File: src/rtl/cla_adder_pipe.sv
// cla_adder_pipe: two-stage pipelined carry-lookahead adder/subtractor with valid/ready handshake
module cla_adder_pipe #(
  parameter int WIDTH = 8,
  parameter int GROUP = 4
) (
  input  logic             clk,
  input  logic             rst_n,
  input  logic             in_valid,
  output logic             in_ready,
  input  logic [WIDTH-1:0] a,
  input  logic [WIDTH-1:0] b,
  input  logic             cin,
  input  logic             sub,
  output logic             out_valid,
  input  logic             out_ready,
  output logic [WIDTH-1:0] sum,
  output logic             cout,
  output logic             ovf,
  output logic [WIDTH:0]   out
);
  localparam int NG = WIDTH / GROUP;
  logic [WIDTH-1:0] b_eff, p, g, p_r, g_r, nxt_sum;
  logic [NG-1:0] gp, gg, gp_r, gg_r;
  logic [NG:0] gc;
  logic c0_r, a_msb_r, b_msb_r, s1_valid, adv, bc, nxt_ovf;
  assign b_eff = sub ? ~b : b;
  assign p = a ^ b_eff;
  assign g = a & b_eff;
  always_comb begin
    gg = '0;
    for (int k = 0; k < NG; k++) begin
      gp[k] = &p[k*GROUP +: GROUP];
      for (int j = 0; j < GROUP; j++) gg[k] = g[k*GROUP+j] | (p[k*GROUP+j] & gg[k]);
    end
  end
  // group carries first, then each group's bit carries seeded from its group carry
  always_comb begin
    gc[0] = c0_r;
    for (int k = 0; k < NG; k++) gc[k+1] = gg_r[k] | (gp_r[k] & gc[k]);
    nxt_sum = '0;
    bc = 1'b0;
    for (int k = 0; k < NG; k++) begin
      bc = gc[k];
      for (int j = 0; j < GROUP; j++) begin
        nxt_sum[k*GROUP+j] = p_r[k*GROUP+j] ^ bc;
        bc = g_r[k*GROUP+j] | (p_r[k*GROUP+j] & bc);
      end
    end
    nxt_ovf = (a_msb_r == b_msb_r) && (nxt_sum[WIDTH-1] != a_msb_r);
  end
  assign adv = !out_valid || out_ready;
  assign in_ready = adv || !s1_valid;
  assign out = {cout, sum};
  always_ff @(posedge clk) begin
    if (!rst_n) begin
      s1_valid <= 1'b0;
      p_r <= '0;
      g_r <= '0;
      gp_r <= '0;
      gg_r <= '0;
      c0_r <= 1'b0;
      a_msb_r <= 1'b0;
      b_msb_r <= 1'b0;
      out_valid <= 1'b0;
      sum <= '0;
      cout <= 1'b0;
      ovf <= 1'b0;
    end else begin
      if (in_ready) begin
        s1_valid <= in_valid;
        p_r <= p;
        g_r <= g;
        gp_r <= gp;
        gg_r <= gg;
        c0_r <= sub | cin;
        a_msb_r <= a[WIDTH-1];
        b_msb_r <= b_eff[WIDTH-1];
      end
      if (adv) begin
        out_valid <= s1_valid;
        sum <= nxt_sum;
        cout <= gc[NG];
        ovf <= nxt_ovf;
      end
    end
  end
endmodule
File: config.mk
export PLATFORM = ihp-sg13g2
export DESIGN_NAME = cla_adder_pipe
export DESIGN_NICKNAME = d
export VERILOG_FILES = /design/src/rtl/cla_adder_pipe.sv
export SDC_FILE = /design/constraint.sdc
export NUM_CORES = 1
export LEC_CHECK = 0
export BUFFER_PORTS_ARGS = -buffer_cell sg13g2_buf_2
export CORE_UTILIZATION = 45
export DETAILED_ROUTE_END_ITERATION = 8
export GPL_ROUTABILITY_DRIVEN = 0
export PLACE_DENSITY = 0.81
export SLEW_MARGIN = 20
export SYNTH_ARGS = -nofsm -noshare
export SYNTH_HDL_FRONTEND = slang
export SYNTH_SLANG_ARGS = --single-unit
File: constraint.sdc
create_clock -name clk -period 0.91 [get_ports clk]
set_input_delay 0.182 -clock clk [delete_from_list [all_inputs] [get_ports clk]]
set_output_delay 0.182 -clock clk [all_outputs]
set_load 0.005 [all_outputs]
==> results of run 1 <==
worst paths after layout:
check	endpoint	cells after the start	start
worst max-delay path	ovf$_SDFFE_PN0P_	5	gg_r[0]$_SDFFE_PN0P_
worst min-delay path	sum[6]$_SDFFE_PN0P_	2	rst_n
worst max register to register	ovf$_SDFFE_PN0P_	5	gg_r[0]$_SDFFE_PN0P_
worst min register to register	g_r[1]$_SDFFE_PN0P_	2	g_r[1]$_SDFFE_PN0P_
final cells by class:
class	count	area, um2	share of cell area, %
Clock buffer	9	131	2.40
Clock inverter	7	38.1	0.700
Inverter	11	65.3	1.20
Multi-Input combinational cell	200	2110	38.8
Sequential cell	33	1620	29.8
Tie cell	33	240	4.40
Timing Repair Buffer	102	1240	22.7
flip-flops by register name, indices dropped and copies added (netlist names):
register   flops
a_msb_r        1
ovf            1
c0_r           1
s1_valid       1
b_msb_r        1
gp_r           2
out_valid      1
cout           1
gg_r           2
p_r            8
sum            8
g_r            6
timing repair:
action / in CTS / in global routing
setup buffers: 4 / 4
endpoints found under the setup margin: 18 / 29
gates cloned: 0 / 0
pin swaps: 8 / 28
resized for setup: 18 / 61
synthesized netlist by cell type, drive strengths merged (7+ instances only):
library cell  count  area, um2
a21oi            33        299
buf              23        191
dfrbpq           33       1620
inv              11       59.9
nand2            35        254
nand3            15        136
nor2             17        123
nor2b             7       67.1
nor3              8       72.6
o21ai            13        118
or2               8       72.6
xnor2            11        160
xor2             17        247
routing by layer:
layer   wire length (um)  global-route usage [%]  share of wire (%)  up-vias
Metal2              4800                    18.0                 54      988
Metal1                 -                       -                  -     1148
Metal3              3540                    10.1                 40       83
Metal4               474                   0.147                5.4        0
Metal5                 0                       0                  0        -
placed cells by master, fill, tap and decap left out, drive strengths merged:
master and count:
buf 111, nand2 35, tiehi 33, dfrbpq 33
a21oi 33, inv 18, xor2 17, nor2 17
nand3 15, o21ai 13, xnor2 11, or2 8
nor3 8, nor2b 7, a221oi 5, and2 5
a21o 5, nand2b 4, and3 3, nor4 3
nand3b 3, a22oi 3, or3 2, nand4 2
and4 1
report_power, final:
group | switching, W | internal [W] | total (W)
Combinational | 0.000321 | 0.000303 | 0.000624
Sequential | 0.0000553 | 0.00211 | 0.00216
Clock | 0.000376 | 0.000385 | 0.000761
cell families after synthesis:
logic type             share of synthesized area (%)
AND/OR/NAND/NOR                                 25.4
AO/OA/AOI/OAI                                   15.3
buffers and inverters                           6.51
flip-flops                                      42.0
XOR/XNOR                                        10.6
other                                          0.189
stage by stage:
| step | worst slack [ns] | hold slack [ns] |
|---|---|---|
| after global routing | -0.217 | 0.158 |
| after global placement | -0.0524 | 0.282 |
| after CTS | -0.0916 | 0.153 |
| after floorplan | -0.0556 | 0.272 |
| after detailed placement | -0.111 | 0.286 |
| final | -0.147 | 0.170 |
worst max-delay path: stages (launching register included):
cell and delay (ns):
dfrbpq_1 0.19, a21o_2 0.15, a221oi_1 0.21, nand3_1 0.19
a21o_1 0.16, nand3_1 0.03
==> metrics.yaml, run 1 <==
die-area_um2: 16200
drv_fanout: 0
diodes: 0
crit_arrival_ns: 1.16
hpwl_mm: 5.94
startpoint_type: "flip-flop"
critical_path.endpoint_type: "flip-flop"
tns_ns: -1.01
grt_max_degree: 9
crit_type: "flip-flop to flip-flop"
vdd_ir_drop_max_v: 0.00691
status: "finished with violations"
die_x_um: 127
port_buffers: 42
vias: 2219
vias_per_cell: 5.62
clock_latency_ns: 0.22
crit_fanout: 3
clock-sinks: 33
ys_seq_elements: 33
synthCells: 268
setup_ws_ns: -0.147
rsz0062_at_grt: "true"
synth.distinct_cells: 29
grt_pass1_wl_mm: 12.6
core_area_um2: 8360
drtPass1Iterations: 5
max-slew-margin-rel_pct: 89.4
route.detailed.drc: 0
stdcell_count: 395
final_util_pct: 65.1
die_y_um: 127
area_growth_pct: 41.4
violations: "negative setup slack"
fin_crit_sh_pct: 116
nWellTaps: 0
ys_seq_area_share_pct: 42.0
placed_cell_area_um2: 4680
first_global_vias: 2120
period_needed_ns: 1.06
cellPowerDensity_nw_per_um2: 652
row_count: 24
track_usage_pct: 6.80
ys_warn_count: 1
antenna_found_initial: 0
cts_made_buffers: 9
hold_path.class: "input port to flip-flop"
worst_setup_hold_path_clk_slew_ns: 0.05
clockBufferDepth: 2
cts_hold_buf: 0
pin_count: 43
final_nets: 412
fin_skew_ns: 0.00717
setup_viol: 19
layout-drive-gt1-share_pct: 28.1
drv_slew: 0
hold_viol: 0
dp.cells: 373
p_leak_nw: 225
final_antenna_net_count: 0
htreeDepth: 3
avgSynthCellArea_um2: 14.4
drv_cap: 0
cts_tree: "built"
root_buffer: "buf_4"
routed_wl_mm: 8.82
wl_per_cell_um: 22.3
initial_core_util_pct: 46.0
worst-r2r-setup-slack_ns: -0.15
fmax_mhz: 946
drtIter0Drc: 170
cp.required_ns: 1.01
synth_flop_cell: "dfrbpq_1"
worstMarginPinSlew_ns: 0.265
finalPower_w: 0.00355
fill_cells: 411
stdcell_area_um2: 5440
synth.cell_area_um2: 3850
overflow: 0
Note: power is estimated with default switching activity, not from simulation.
==> run 2, diff against run 1 <==
Settings changed: PLACE_DENSITY 0.81 to 0.78.
Clock period 0.91 ns to 1.2 ns, I/O delays scaled along.
==> metrics.yaml, run 2 (synthesized netlist as in run 1, its figures left out) <==
die_x_um: 127  # unchanged
overflow: 0  # unchanged
max-slew-margin-rel_pct: 91.8  # +2.3 points
antenna_found_initial: 0  # unchanged
cp.required_ns: 0.96  # -0.05 ns
final_util_pct: 55.2  # -9.9 points
placed_cell_area_um2: 4440  # -5.2%
nWellTaps: 0  # unchanged
fin_skew_ns: 0.00317  # -0.00400 ns
dp.cells: 342  # -8.3%
final_antenna_net_count: 0  # unchanged
wl_per_cell_um: 18.9  # -15%
clock-sinks: 33  # unchanged
clockPowerShare_pct: 21.5  # about the same
busiest_layer: "Metal2"
route.detailed.drc: 0  # unchanged
root_buffer: "buf_4"
routed_wl_mm: 6.76  # -23%
initial_core_util_pct: 46.0  # unchanged
cts_setup_buffers: 0  # -4
cellInternalPower_w: 0.00207  # -26%
startpoint_type: "flip-flop"
crit_fanout: 8  # +5
hold_path.class: "input port to flip-flop"
drv_cap: 0  # unchanged
ctsResizeCount: 0  # -18
fmax_mhz: 917
cellPowerDensity_nw_per_um2: 556  # -15%
p_leak_nw: 248  # +10%
layout-drive-gt1-share_pct: 15.9  # -12 points
vdd_ir_drop_max_v: 0.00352  # -49%
clock_latency_ns: 0.22  # about the same
setup_ws_ns: 0.110  # +0.256 ns
wl_metal4_um: 102  # -78%
biggestRegsByFlops: "p_r: 8 flops, sum: 8 flops, g_r: 6 flops"
worst-r2r-setup-slack_ns: 0.15  # +0.30 ns
diodes: 0  # unchanged
worst-r2r-cell-count: 6  # +1
status: "complete, no violations"
drtPass1Iterations: 4  # -1
area_growth_pct: 19.8
wl_metal3_mm: 3.31  # -6.6%
fin_crit_sh_pct: 90.9
vias_per_cell: 5.39  # -4.0%
p_sw_w: 0.000493  # -34%
crit_arrival_ns: 0.85  # -0.31 ns
track_usage_pct: 6.09  # -0.71 points
cts_tree: "built"
grt_use_metal4_pct: 0  # -0.15 points
place_ws_ns: 0.105  # +0.215 ns
min_path_cells: 3  # +1
clockBufferDepth: 2  # unchanged
drv_fanout: 0  # unchanged
critical_path.endpoint_type: "output pin"
seqPwrFrac_pct: 64.0  # +3.0 points
final_cell_mix: "44 x buf_2, 35 x nand2_1, 33 x a21oi_1, 33 x dfrbpq_1, 33 x tiehi"
die-area_um2: 16200  # unchanged
final_common_cell: "buf_2"
comb_power_share_pct: 14.5  # -3.1 points
grt_pass1_wl_mm: 11.4  # -9.7%
drtIter0Drc: 130  # -24%
core_area_um2: 8360  # unchanged
cts_made_buffers: 9  # unchanged
grt_max_degree: 9  # unchanged
stdcell_area_um2: 4610  # -15%
stdcell_count: 358  # -9.4%
htreeDepth: 3  # unchanged
port_buffers: 42  # unchanged
pin_count: 43  # unchanged
grt_use_metal2_pct: 14.8  # -3.2 points
hpwl_mm: 5.52  # -7.0%
final_nets: 375  # -9.0%
crit_type: "flip-flop to output pin"
period_needed_ns: 1.09
first_global_vias: 2077  # -2.0%
die_y_um: 127  # unchanged
vias: 1931  # -13%
tns_ns: 0  # +1.01 ns
drv_slew: 0  # unchanged
rsz0062_at_grt: "false"
worstMarginPinSlew_ns: 0.206  # -0.0582 ns
hold_viol: 0  # unchanged
setup_viol: 0  # -19
worst_setup_hold_path_clk_slew_ns: 0.04  # about the same
cts_hold_buf: 0  # unchanged
row_count: 24  # unchanged
sw_frac_of_total_pct: 19.2  # -1.9 points
use_metal3_pct: 10.1  # +0.045 points
wl_metal2_mm: 3.35  # -30%
## run 2: worst max-delay path: stages, from the launching register on
cell and delay (ns):
dfrbpq_1 0.19, nor2b_2 0.12, and2_1 0.13, inv_2 0.09, buf_2 0.10
## run 2: metrics by stage
stage / hold slack [ns] / power, W
4_1_cts: 0.217 / 0.00259
6_report: 0.227 / 0.00256
2_1_floorplan: 0.272 / 0.00189
3_3_place_gp: 0.283 / 0.00202
5_1_grt: 0.209 / 0.00269
3_5_place_dp: 0.295 / 0.00203
## run 2: area by class of cell
type | instances | area [um2]
tie | 33 | 240
fill | 510 | 3750
sequential | 33 | 1620
clock buffer | 9 | 131
multi-input combinational | 200 | 1970
clock inverter | 7 | 38.1
inverter | 11 | 61.7
timing repair buffer | 65 | 552
## run 2: final timing paths
kind	start	endpoint
worst max-delay path	out_valid$_SDFFE_PN0P_	in_ready
worst min-delay path	in_valid	s1_valid$_SDFFE_PN0P_
worst max register to register	out_valid$_SDFFE_PN0P_	p_r[5]$_SDFFE_PN0P_
worst min register to register	sum[3]$_SDFFE_PN0P_	sum[3]$_SDFFE_PN0P_
## run 2: metal layers
layer   share of wire (%)  vias up
Metal2                 50      840
Metal5                  0        -
Metal1                  -     1066
Metal4                1.5        0
Metal3                 49       25
## run 2: power by group through the flow
stage	Clock (W)	Sequential [W]	Combinational, W
floorplan	0	0.00165	0.000246
global placement	0	0.00165	0.000364
detailed placement	0	0.00166	0.000372
CTS	0.000571	0.00164	0.000373
global route	0.000622	0.00165	0.000419
finish	0.000551	0.00164	0.000371
==> run 3, diff against run 2 <==
Settings changed: CORE_MARGIN from default to 24, REMOVE_ABC_BUFFERS from default to 1, TNS_END_PERCENT from default to 50.
==> metrics.yaml, run 3 (synthesized netlist as in run 1, its figures left out) <==
startpoint_type: "flip-flop"
track_usage_pct: 5.15  # -0.94 points
cp.required_ns: 0.96  # about the same
endpoint: "in_ready"
grt_max_degree: 9  # unchanged
startpoint: "out_valid$_SDFFE_PN0P_"
wl_per_cell_um: 20.7  # +9.6%
hpwl_mm: 5.96  # +8.0%
root_buffer: "buf_4"
hold_viol: 0  # unchanged
drv_cap: 0  # unchanged
cellPowerDensity_nw_per_um2: 557  # +0.20%
path_buf_inv: 3  # +1
period_needed_ns: 1.12  # +0.0344 ns
p_leak_nw: 229  # -7.8%
hold_path.class: "input port to flip-flop"
crit_arrival_ns: 0.88  # +0.03 ns
drv_fanout: 0  # unchanged
port_buffers: 42  # unchanged
grt_pass1_wl_mm: 11.4  # +0.57%
initial_core_util_pct: 48.0  # +2.0 points
diodes: 0  # unchanged
final_cell_mix: "45 x buf_2, 35 x nand2_1, 33 x a21oi_1, 33 x dfrbpq_1, 33 x tiehi"
vdd_ir_drop_max_v: 0.00380  # +7.9%
area_growth_pct: 20.5
htreeDepth: 3  # unchanged
drtPass1Iterations: 4  # unchanged
vias_per_cell: 5.30  # -1.7%
crit_family: "simple AND/OR/NAND/NOR gates"
die_y_um: 140  # +10%
worst_setup_hold_path_clk_slew_ns: 0.04  # about the same
crit_type: "flip-flop to output pin"
cp_slowest_stage_delay_ns: 0.20  # about the same
biggestRegsByFlops: "p_r: 8 flops, sum: 8 flops, g_r: 6 flops"
routed_wl_mm: 7.41  # +9.6%
critical_path.endpoint_type: "output pin"
worst-r2r-cell-count: 6  # unchanged
worst-r2r-setup-slack_ns: 0.13  # -0.02 ns
nWellTaps: 0  # unchanged
crit_fanout: 8  # unchanged
route.detailed.drc: 0  # unchanged
final_nets: 375  # unchanged
fin_skew_ns: 0.00362  # +0.000446 ns
antenna_found_initial: 0  # unchanged
layout-drive-gt1-share_pct: 16.8  # +0.84 points
cp_cell_sequence: "nor2b_2 > and2_2 > inv_4 > buf_8 > buf_2"
vias: 1898  # -1.7%
min_path_cells: 3  # unchanged
crit_path_top_delay_cell: "dfrbpq_1"
overflow: 0  # unchanged
cts_made_buffers: 9  # unchanged
final_common_cell: "buf_2"
max-slew-margin-rel_pct: 91.7  # about the same
reg2reg_to: "p_r[2]$_SDFFE_PN0P_"
worstMarginPinSlew_ns: 0.208  # +0.00110 ns
dp.cells: 342  # unchanged
final_antenna_net_count: 0  # unchanged
setup_viol: 0  # unchanged
row_count: 23  # -4.2%
tns_ns: 0  # unchanged
die-area_um2: 19700  # +21%
pin_count: 43  # unchanged
core_area_um2: 8010  # -4.2%
fmax_mhz: 889  # -3.1%
clockBufferDepth: 2  # unchanged
clock_latency_ns: 0.22  # about the same
status: "complete, no violations"
rsz0062_at_grt: "false"
fin_crit_sh_pct: 93.7  # +2.9 points
drv_slew: 0  # unchanged
holdWs_ns: 0.223  # -0.00369 ns
stdcell_count: 358  # unchanged
first_global_vias: 1888  # -9.1%
path_depth: 5  # +1
die_x_um: 140  # +10%
drtIter0Drc: 110  # -15%
r2r-start: "out_valid$_SDFFE_PN0P_"
clock-sinks: 33  # unchanged
cts_tree: "built"
final_util_pct: 57.9  # +2.7 points
fill_cells: 467  # -8.4%
## run 3: worst min path at each step
stage,end,slack (ns),startpoint
after global placement,g_r[1]$_SDFFE_PN0P_,0.28,g_r[1]$_SDFFE_PN0P_
after global routing,s1_valid$_SDFFE_PN0P_,0.21,in_valid
after detailed placement,g_r[1]$_SDFFE_PN0P_,0.29,g_r[1]$_SDFFE_PN0P_
final,s1_valid$_SDFFE_PN0P_,0.22,in_valid
after CTS,g_r[6]$_SDFFE_PN0P_,0.21,a[6]
after floorplan,g_r[0]$_SDFFE_PN0P_,0.27,g_r[0]$_SDFFE_PN0P_
## run 3: what timing repair did
item / 4_1_cts / 5_1_grt
gates resized for setup: 1 / 2
endpoints found under the setup margin: 1 / 1
hold buffers: 0 / 0
gates cloned: 0 / 0
setup buffers: 0 / 0
## run 3: metrics by stage
stage                     power (W)  cell area [um2]  worst slack (ns)
after CTS                   0.00260             4630            0.0266
after global routing        0.00269             4640           0.00477
after floorplan             0.00186             3890            -0.262
after global placement      0.00202             4460             0.110
final                       0.00258             4640            0.0752
after detailed placement    0.00203             4460            0.0715
## run 3: worst register-to-register path: cells and delay by family (launching register included)
family                 cells  stage delay, ns
AND/OR/NAND/NOR            3            0.34
flip-flops                 1            0.20
AO/OA/AOI/OAI              1            0.08
buffers and inverters      2            0.32
## run 3: where the power goes
| group | internal, W | switching [W] |
|---|---|---|
| clock | 0.000292 | 0.000271 |
| sequential | 0.00160 | 0.0000431 |
| combinational | 0.000181 | 0.000195 |
| total | 0.00207 | 0.000510 |
## run 3: final cells by class
type	instances	area (um2)	area share, %
clock inverter	7	38.1	0.822
tie	33	240	5.17
timing repair buffer	65	570	12.3
multi-input combinational	200	1980	42.6
clock buffer	9	131	2.82
sequential	33	1620	34.9
inverter	11	65.3	1.41
## run 3: metal layers
layer / track usage, % / routed length [um]
Metal5: 0 / 0
Metal4: 0 / 47
Metal3: 7.65 / 3120
Metal2: 13.7 / 4240
